**src/rtl/imem_loader.sv**
```systemverilog
// imem_loader
// Boot-time instruction-memory loader. Receives a byte stream consisting of
// a 16-bit little-endian word count N followed by N little-endian 32-bit
// instruction words. It writes each word to instruction memory starting at
// BASE_ADDR, and holds the CPU program counter frozen while the load runs.
//
// Optional feature (compile-time macro IMEM_LOADER_CHECKSUM_EN):
//   When the macro is defined, one extra byte follows the data. That byte
//   must equal the modulo-256 sum of all data bytes; the length bytes are
//   not part of the sum. A mismatch ends the load in the error state.
//
// Parameters:
//   BASE_ADDR  - byte address of the first instruction word
//   MAX_WORDS  - largest accepted word count; a larger N aborts the load
//
// Ports:
//   clk        - sole clock, rising edge
//   reset      - synchronous active-low reset
//   start      - one-cycle load request (honoured in IDLE/DONE/ERR only)
//   byte_in    - program byte stream
//   byte_valid - byte_in holds a byte
//   byte_ready - loader accepts a byte this cycle
//   wr_en      - instruction-memory write strobe (one cycle per word)
//   wr_addr    - word-aligned byte address for the write
//   wr_data    - instruction word for the write
//   cpu_hold   - freezes the core while a load is in progress
//   done       - sticky: load completed
//   error      - sticky: load aborted
module imem_loader #(
    parameter logic [31:0] BASE_ADDR = 32'h0000_0000,
    parameter int          MAX_WORDS = 256
) (
    input  logic        clk,
    input  logic        reset,
    input  logic        start,
    input  logic [7:0]  byte_in,
    input  logic        byte_valid,
    output logic        byte_ready,
    output logic        wr_en,
    output logic [31:0] wr_addr,
    output logic [31:0] wr_data,
    output logic        cpu_hold,
    output logic        done,
    output logic        error
);

    typedef enum logic [2:0] {
        ST_IDLE   = 3'd0,
        ST_LEN_LO = 3'd1,
        ST_LEN_HI = 3'd2,
        ST_DATA   = 3'd3,
        ST_WRITE  = 3'd4,
`ifdef IMEM_LOADER_CHECKSUM_EN
        ST_CHECK  = 3'd5,
`endif
        ST_DONE   = 3'd6,
        ST_ERR    = 3'd7
    } state_t;

    // State entered once the data phase (or an empty program) completes.
`ifdef IMEM_LOADER_CHECKSUM_EN
    localparam state_t ST_FINAL = ST_CHECK;
`else
    localparam state_t ST_FINAL = ST_DONE;
`endif

    localparam logic [16:0] MAX_WORDS_C = MAX_WORDS[16:0];

    state_t        state_r;
    state_t        state_next_s;

    logic          byte_ready_r;
    logic          wr_en_r;
    logic          cpu_hold_r;
    logic          done_r;
    logic          error_r;
    logic [31:0]   wr_addr_r;
    logic [31:0]   wr_data_r;

    logic [7:0]    len_lo_r;
    logic [15:0]   word_cnt_r;
    logic [1:0]    byte_cnt_r;
    logic [23:0]   word_buf_r;
`ifdef IMEM_LOADER_CHECKSUM_EN
    logic [7:0]    sum_r;
`endif

    logic          accept_s;
    logic [15:0]   len_s;

    assign accept_s = byte_valid & byte_ready_r;
    assign len_s    = {byte_in, len_lo_r};

    // State register with synchronous active-low reset.
    always_ff @(posedge clk) begin
        if (!reset) begin
            state_r <= ST_IDLE;
        end else begin
            state_r <= state_next_s;
        end
    end

    // Next-state decode; a missing byte simply leaves the state unchanged.
    always_comb begin
        state_next_s = state_r;
        case (state_r)
            ST_IDLE, ST_DONE, ST_ERR: begin
                if (start) begin
                    state_next_s = ST_LEN_LO;
                end else begin
                    state_next_s = state_r;
                end
            end
            ST_LEN_LO: begin
                if (accept_s) begin
                    state_next_s = ST_LEN_HI;
                end else begin
                    state_next_s = state_r;
                end
            end
            ST_LEN_HI: begin
                if (!accept_s) begin
                    state_next_s = state_r;
                end else if (len_s == 16'd0) begin
                    state_next_s = ST_FINAL;
                end else if ({1'b0, len_s} > MAX_WORDS_C) begin
                    state_next_s = ST_ERR;
                end else begin
                    state_next_s = ST_DATA;
                end
            end
            ST_DATA: begin
                if (accept_s && (byte_cnt_r == 2'd3)) begin
                    state_next_s = ST_WRITE;
                end else begin
                    state_next_s = state_r;
                end
            end
            ST_WRITE: begin
                // word_cnt_r still holds the count before this write.
                if (word_cnt_r == 16'd1) begin
                    state_next_s = ST_FINAL;
                end else begin
                    state_next_s = ST_DATA;
                end
            end
`ifdef IMEM_LOADER_CHECKSUM_EN
            ST_CHECK: begin
                if (!accept_s) begin
                    state_next_s = state_r;
                end else if (byte_in == sum_r) begin
                    state_next_s = ST_DONE;
                end else begin
                    state_next_s = ST_ERR;
                end
            end
`endif
            default: begin
                state_next_s = ST_IDLE;
            end
        endcase
    end

    // Status outputs registered from the next state, so they line up with it.
    always_ff @(posedge clk) begin
        if (!reset) begin
            byte_ready_r <= 1'b0;
            wr_en_r      <= 1'b0;
            cpu_hold_r   <= 1'b0;
            done_r       <= 1'b0;
            error_r      <= 1'b0;
        end else begin
            byte_ready_r <= (state_next_s == ST_LEN_LO) || (state_next_s == ST_LEN_HI) ||
`ifdef IMEM_LOADER_CHECKSUM_EN
                            (state_next_s == ST_CHECK) ||
`endif
                            (state_next_s == ST_DATA);
            wr_en_r      <= (state_next_s == ST_WRITE);
            cpu_hold_r   <= (state_next_s != ST_IDLE) && (state_next_s != ST_DONE) &&
                            (state_next_s != ST_ERR);
            done_r       <= (state_next_s == ST_DONE);
            error_r      <= (state_next_s == ST_ERR);
        end
    end

    // Datapath: length capture, word assembly, address/count stepping.
    always_ff @(posedge clk) begin
        if (!reset) begin
            wr_addr_r  <= BASE_ADDR;
            wr_data_r  <= 32'h0000_0000;
            len_lo_r   <= 8'h00;
            word_cnt_r <= 16'h0000;
            byte_cnt_r <= 2'd0;
            word_buf_r <= 24'h00_0000;
`ifdef IMEM_LOADER_CHECKSUM_EN
            sum_r      <= 8'h00;
`endif
        end else begin
            case (state_r)
                ST_IDLE, ST_DONE, ST_ERR: begin
                    if (start) begin
                        wr_addr_r  <= BASE_ADDR;
                        word_cnt_r <= 16'h0000;
                        byte_cnt_r <= 2'd0;
`ifdef IMEM_LOADER_CHECKSUM_EN
                        sum_r      <= 8'h00;
`endif
                    end
                end
                ST_LEN_LO: begin
                    if (accept_s) begin
                        len_lo_r <= byte_in;
                    end
                end
                ST_LEN_HI: begin
                    if (accept_s) begin
                        word_cnt_r <= len_s;
                    end
                end
                ST_DATA: begin
                    if (accept_s) begin
                        byte_cnt_r <= byte_cnt_r + 2'd1;
`ifdef IMEM_LOADER_CHECKSUM_EN
                        sum_r      <= sum_r + byte_in;
`endif
                        case (byte_cnt_r)
                            2'd0:    word_buf_r[7:0]   <= byte_in;
                            2'd1:    word_buf_r[15:8]  <= byte_in;
                            2'd2:    word_buf_r[23:16] <= byte_in;
                            default: wr_data_r         <= {byte_in, word_buf_r};
                        endcase
                    end
                end
                ST_WRITE: begin
                    wr_addr_r  <= wr_addr_r + 32'd4;
                    word_cnt_r <= word_cnt_r - 16'd1;
                end
                default: begin
                end
            endcase
        end
    end

    // The strobe is also masked by reset so nothing is written in a reset cycle.
    assign wr_en      = wr_en_r & reset;
    assign byte_ready = byte_ready_r;
    assign cpu_hold   = cpu_hold_r;
    assign done       = done_r;
    assign error      = error_r;
    assign wr_addr    = wr_addr_r;
    assign wr_data    = wr_data_r;

endmodule

```
**config.mk**
```make
export PLATFORM = asap7
export DESIGN_NAME = imem_loader
export DESIGN_NICKNAME = d
export VERILOG_FILES = /design/src/rtl/imem_loader.sv
export SDC_FILE = /design/constraint.sdc
export NUM_CORES = 1
export LEC_CHECK = 0
export BUFFER_PORTS_ARGS = -buffer_cell BUFx2_ASAP7_75t_R
export CAP_MARGIN = 5
export CORE_UTILIZATION = 50
export CORNER = BC
export DETAILED_ROUTE_END_ITERATION = 10
export GPL_ROUTABILITY_DRIVEN = 0
export PLACE_DENSITY = 0.72
export SLEW_MARGIN = 20
export SYNTH_ARGS = -nofsm -noshare
export SYNTH_HDL_FRONTEND = slang
export SYNTH_SLANG_ARGS = --single-unit
```
**constraint.sdc**
```tcl
# times in ps, capacitances in fF
create_clock -name clk -period 575 [get_ports clk]
set_input_delay 86.25 -clock clk [delete_from_list [all_inputs] [get_ports clk]]
set_output_delay 86.25 -clock clk [all_outputs]
set_load 1 [all_outputs]
```
Word-level counts from Yosys, hierarchy flattened:

Index checks and enable logic that the tools add are counted.

* reductions and logical operators: 22
* add/sub/neg operators: 3
* mux-type cells: 16
* bitwise gates (word level): 3
* $lt $le $gt $ge: 1
* eq/ne operators: 21

Operators by type and width (number)
* $pmux 32 s2: 1
* $pmux 16 s3: 1
* $add 32x3->32 const B: 1
* $mux 16: 2
* $mux 32: 1
* $mux 3: 7
* $eq 3x3->1 const B: 6
* $reduce_and 3->1: 6
* $eq 16x1->1 const B: 1
* $gt 16x9->1 const B: 1
* $logic_not 16->1: 1
* $sub 16x1->16 const B: 1
* $pmux 3 s5: 1
* $eq 3x2->1 const B: 4
* $eq 3x1->1 const B: 2
* $ne 2x2->1 const B: 3
* $ne 3x3->1 const B: 2
* $reduce_bool 3->1: 2
* $reduce_or 3->1: 2
* $eq 2x2->1 const B: 2
* $mux 2: 2
* $pmux 2 s2: 1
* $reduce_and 2->1: 2
* $reduce_bool 2->1: 2
* other kinds (8): 12

* flip-flop bits (word level): 122
* input port bits: 12
* word-level logic and storage cells: 80

Longest topological paths before layout:

* depth after elaboration: 8
* gate-level depth with buffers: 9
* depth with buffers taken out: 6

Least setup slack after synthesis:

Ideal clock, no wire load.

* kind: input to register
* start point: input port start
* end point: register wr_addr_r[15] (netlist: wr_addr[15])
* cell stages on the path: 7
* setup slack: 337.1 ps
* arrival time: 222.6 ps
* buffers on the path: 1
* cells stage by stage: INVx1 -> AO21x1 -> AO211x2 -> BUFx6f -> OR5x1 -> NAND2x1 -> AND3x2

* word-level cells in the longest chain between the ends: 2

RTL lines
* from (decl): RTL line 35 `input logic start,`
* $ne 2x2->1 (no line)
* $reduce_and 2->1 (no line)
* to (signal assigned): RTL line 235 `wr_addr_r <= wr_addr_r + 32'd4;`
* to (decl): RTL line 77 `logic [31:0] wr_addr_r;`

No other way between the ends.
A chain may end at the register's enable or synchronous reset.

Final worst setup path:

* start point: input port reset
* end point: output port wr_en

* word-level cells in the longest chain between the ends: 1

RTL lines
* from (decl): RTL line 34 `input logic reset,`
* $and 1x1->1: RTL line 245 `assign wr_en = wr_en_r & reset;`
* to (decl): RTL line 39 `output logic wr_en,`

No other way between the ends.

==> impl_metrics.prom <==
# TYPE chip_impl_metric gauge
chip_impl_metric{name="cts_max_level",unit=""} 4
chip_impl_metric{name="dieArea",unit="um2"} 223
chip_impl_metric{name="cts_bufs_inserted",unit=""} 17
chip_impl_metric{name="drtIter0Drc",unit=""} 183
chip_impl_info{name="min_to",value="word_cnt_r[7]$_SDFFE_PN0P_"} 1
chip_impl_metric{name="power_per_cell_area",unit="nW/um2"} 8740
chip_impl_info{name="worstHoldPathType",value="reg2reg"} 1
chip_impl_metric{name="post_drt_wl_per_cell",unit="um"} 1.97
chip_impl_metric{name="remaining_max_slew_budget_at_the_tightest_pin",unit="%"} 35.1
chip_impl_metric{name="core_region_area",unit="um2"} 164
chip_impl_metric{name="final_nets",unit=""} 720
chip_impl_metric{name="ys_async_sr_fraction",unit="%"} 0
chip_impl_metric{name="post-cts-setup-buffers",unit=""} 0
chip_impl_metric{name="cts_resized",unit=""} 0
chip_impl_metric{name="min_path_cells",unit=""} 2
chip_impl_info{name="r2r_start",value="byte_cnt_r[1]$_SDFFE_PN0P_"} 1
chip_impl_metric{name="clock_sinks",unit=""} 120
chip_impl_metric{name="timing.final.setup_violations",unit=""} 0
chip_impl_info{name="outcome",value="finished, final reports clean"} 1
chip_impl_metric{name="placedCellCount",unit=""} 783
chip_impl_metric{name="drt_pass1_iterations",unit=""} 6
chip_impl_info{name="startpoint_type",value="primary input"} 1
chip_impl_metric{name="max-clock-path-buffers",unit=""} 2
chip_impl_metric{name="clk_pin_slew",unit="ps"} 12
chip_impl_info{name="area_leader_netlist",value="DFFHQNx1_ASAP7_75t_R"} 1
chip_impl_metric{name="grt_first_pass_wirelength",unit="um"} 2570
chip_impl_metric{name="timing.critical_path.fanout_max",unit=""} 86
chip_impl_metric{name="slew_violations",unit=""} 0
chip_impl_metric{name="post-synth-top-area-fraction",unit="%"} 41.7
chip_impl_metric{name="post_route_cells_drive_above_1_share",unit="%"} 34.6
chip_impl_metric{name="pre_cts_ws",unit="ps"} 207
chip_impl_metric{name="via_count",unit=""} 6025
chip_impl_info{name="tritoncts",value="done"} 1
chip_impl_metric{name="finalHoldViolCount",unit=""} 0
chip_impl_info{name="rsz0062_at_grt",value="false"} 1
chip_impl_metric{name="synthCells",unit=""} 650
chip_impl_info{name="critPathCaptureType",value="output pin"} 1
chip_impl_metric{name="final.setup.worst_slack",unit="ps"} 223
chip_impl_metric{name="reg2reg_depth",unit=""} 4
chip_impl_metric{name="antenna-diode-count",unit=""} 0
chip_impl_metric{name="cp.required",unit="ps"} 489
chip_impl_metric{name="post_layout_nonfiller_instances",unit=""} 814
chip_impl_metric{name="critPathArrivalTime",unit="ps"} 266
chip_impl_metric{name="timing.reg2reg.setup_slack",unit="ps"} 305
chip_impl_metric{name="area_growth_syn_to_layout",unit="%"} 13.4
chip_impl_metric{name="grt_util_all_layers",unit="%"} 8.66
chip_impl_metric{name="avgSynthCellArea",unit="um2"} 0.129
chip_impl_info{name="clock_tree.root_cell",value="BUFx4_ASAP7_75t_R"} 1
chip_impl_metric{name="top_level_i_o_count",unit=""} 81
chip_impl_metric{name="vias_per_cell",unit=""} 7.40
chip_impl_metric{name="max_slew.worst_pin.slew",unit="ps"} 208
chip_impl_metric{name="dpl.hpwl",unit="um"} 1120
chip_impl_metric{name="number_of_distinct_library_cells_after_synthesis",unit=""} 43
chip_impl_metric{name="fp.dieW",unit="um"} 14.9
chip_impl_metric{name="finalHoldWorstSlack",unit="ps"} 48.6
chip_impl_metric{name="fin_setup_tns",unit="ps"} 0
chip_impl_metric{name="finish.utilization",unit="%"} 58.0
chip_impl_metric{name="ir_drop",unit="V"} 0.00273
chip_impl_metric{name="die_y",unit="um"} 14.9
chip_impl_info{name="worst-setup-path-type",value="in2out"} 1
chip_impl_metric{name="starting_utilization_of_the_core_area",unit="%"} 51.2
chip_impl_metric{name="synth-seq-area-share",unit="%"} 41.7
chip_impl_metric{name="synthesis.area",unit="um2"} 83.8
chip_impl_metric{name="grt_start_max_net_pins",unit=""} 87
chip_impl_metric{name="wl",unit="um"} 1600
chip_impl_metric{name="synth-warning-count",unit=""} 1
chip_impl_metric{name="timing.clock.skew",unit="ps"} 3.88
chip_impl_metric{name="period_share",unit="%"} 61.3
chip_impl_metric{name="final.fill_count",unit=""} 823
chip_impl_info{name="min-delay-start",value="word_cnt_r[7]$_SDFFE_PN0P_"} 1
chip_impl_metric{name="cellLeakagePower",unit="nW"} 63.2
chip_impl_metric{name="first_global_vias",unit=""} 5414
chip_impl_metric{name="io_buffer_count",unit=""} 78
chip_impl_info{name="dominantRegCellSynth",value="DFFHQNx1_ASAP7_75t_R"} 1
chip_impl_metric{name="grt_overflow_total",unit=""} 0
chip_impl_metric{name="antenna_left",unit=""} 0
chip_impl_metric{name="timing.fmax",unit="MHz"} 2840
chip_impl_metric{name="final_routed_drc_violation_total",unit=""} 0
chip_impl_metric{name="period_needed",unit="ps"} 352
chip_impl_info{name="rr_endpoint",value="wr_data[18]$_SDFFE_PN0P_"} 1
chip_impl_info{name="synth_top_cells_by_area",value="DFFHQNx1_ASAP7_75t_R 42%, OA211x2_ASAP7_75t_R 9.6%, NAND2x1_ASAP7_75t_R 8.0%"} 1
chip_impl_metric{name="maxCapViolations",unit=""} 0
chip_impl_metric{name="insertion_delay",unit="ps"} 62
chip_impl_metric{name="rows",unit=""} 47
chip_impl_metric{name="synth.ff_latch_count",unit=""} 120
chip_impl_metric{name="cts_hold_buffers",unit=""} 0
-- critical path, stage by stage --
cell	delay, ps
BUFx2_ASAP7_75t_R	63
INVx1_ASAP7_75t_R	55
NOR2x1_ASAP7_75t_R	16
BUFx2_ASAP7_75t_R	17
-- per-layer routing --
metal  wire [um]  global-route usage [%]  vias to the layer above
M1             -                       -                     2351
M2           603                    19.6                     3205
M3           789                    17.2                      397
M4           153                    2.76                       72
M5            55                    2.65                        0
M6             0                       0                        0
M7             0                       0                        -
-- Yosys cell counts (2+ instances only) --
cell type,n
AO22x1_ASAP7_75t_R,5
AO21x1_ASAP7_75t_R,27
OA21x2_ASAP7_75t_R,16
OA211x2_ASAP7_75t_R,69
OR2x2_ASAP7_75t_R,8
AND4x2_ASAP7_75t_R,2
XNOR2x2_ASAP7_75t_R,7
BUFx6f_ASAP7_75t_R,4
OR5x1_ASAP7_75t_R,8
BUFx3_ASAP7_75t_R,6
AND2x2_ASAP7_75t_R,17
INVx1_ASAP7_75t_R,107
NAND2x2_ASAP7_75t_R,2
OR4x1_ASAP7_75t_R,10
AND5x1_ASAP7_75t_R,5
AOI21x1_ASAP7_75t_R,3
AND2x4_ASAP7_75t_R,2
NAND2x1_ASAP7_75t_R,77
BUFx2_ASAP7_75t_R,28
AO221x1_ASAP7_75t_R,3
DFFHQNx1_ASAP7_75t_R,120
NOR2x1_ASAP7_75t_R,10
OR3x1_ASAP7_75t_R,22
OAI21x1_ASAP7_75t_R,9
XNOR2x1_ASAP7_75t_R,6
AO31x2_ASAP7_75t_R,2
AND4x1_ASAP7_75t_R,13
AO211x2_ASAP7_75t_R,2
AO32x1_ASAP7_75t_R,21
OA31x2_ASAP7_75t_R,3
AND3x2_ASAP7_75t_R,4
AND3x1_ASAP7_75t_R,21
-- stage by stage --
stage / cell area [um2] / power (mW)
2_1_floorplan: 83.9 / 0.400
3_3_place_gp: 88.8 / 0.406
3_5_place_dp: 88.8 / 0.407
4_1_cts: 95.0 / 0.832
5_1_grt: 95.0 / 0.845
6_report: 95.0 / 0.830
-- state kept, by name, summed over array words and instances, names as in the netlist --
signal,flops
wr_data,32
wr_addr,30
word_buf_r,24
word_cnt_r,16
len_lo_r,8
state_r,3
byte_cnt_r,2
byte_ready,1
cpu_hold,1
done,1
error,1
wr_en_r,1
-- layout by cell type, fill, tap and decap left out, types with 9 or more instances in the layout --
| master | synthesis | routed |
|---|---|---|
| DFFHQNx1_ASAP7_75t_R | 120 | 120 |
| INVx1_ASAP7_75t_R | 107 | 107 |
| BUFx2_ASAP7_75t_R | 28 | 78 |
| NAND2x1_ASAP7_75t_R | 77 | 77 |
| OA211x2_ASAP7_75t_R | 69 | 69 |
| AO21x1_ASAP7_75t_R | 27 | 27 |
| OR3x1_ASAP7_75t_R | 22 | 22 |
| AND3x1_ASAP7_75t_R | 21 | 21 |
| AO32x1_ASAP7_75t_R | 21 | 21 |
| AND2x2_ASAP7_75t_R | 17 | 17 |
| OA21x2_ASAP7_75t_R | 16 | 16 |
| BUFx10_ASAP7_75t_R | 0 | 16 |
| AND4x1_ASAP7_75t_R | 13 | 13 |
| NOR2x1_ASAP7_75t_R | 10 | 10 |
| OR4x1_ASAP7_75t_R | 10 | 10 |
| OAI21x1_ASAP7_75t_R | 9 | 9 |
-- worst max path at each step --
stage / from / slack [ps] / to / cells after the start
3_5_place_dp: reset / 207 / wr_addr[7]$_SDFFE_PN0P_ / 5
3_3_place_gp: reset / 212 / wr_addr[7]$_SDFFE_PN0P_ / 5
6_report: reset / 223 / wr_en / 4
4_1_cts: reset / 231 / wr_en / 4
5_1_grt: reset / 211 / wr_en / 4
2_1_floorplan: start / 337 / wr_addr[15]$_SDFFE_PN0P_ / 7
-- layout make-up --
class	instances	area (um2)	share of cell area [%]
Multi-Input combinational cell	380	40.4	42.5
Sequential cell	120	35.0	36.8
Timing Repair Buffer	78	5.69	5.98
Clock buffer	23	5.47	5.75
Inverter	109	4.86	5.11
Tap cell	94	2.74	2.88
Clock inverter	8	0.802	0.844
Tie cell	2	0.0875	0.0921
-- report_power, final --
| part | switching, mW | leakage, nW | total [mW] | internal [mW] |
|---|---|---|---|---|
| clock network | 0.150 | 5.99 | 0.432 | 0.283 |
| logic | 0.0382 | 37.5 | 0.0691 | 0.0309 |
| registers | 0.00600 | 19.8 | 0.329 | 0.323 |
| total | 0.194 | 63.2 | 0.830 | 0.636 |
-- logic make-up (layout without fill, tap and decap cells) --
group | Yosys count | after routing | synth area share (%)
AND/OR/NAND/NOR | 203 | 203 | 22.7
AO/OA/AOI/OAI | 164 | 164 | 22.9
buffers and inverters | 149 | 218 | 10.0
flip-flops | 120 | 120 | 41.7
XOR/XNOR | 13 | 13 | 2.59
other | 1 | 2 | 0.0522
Note: power is estimated with default switching activity, not from simulation.
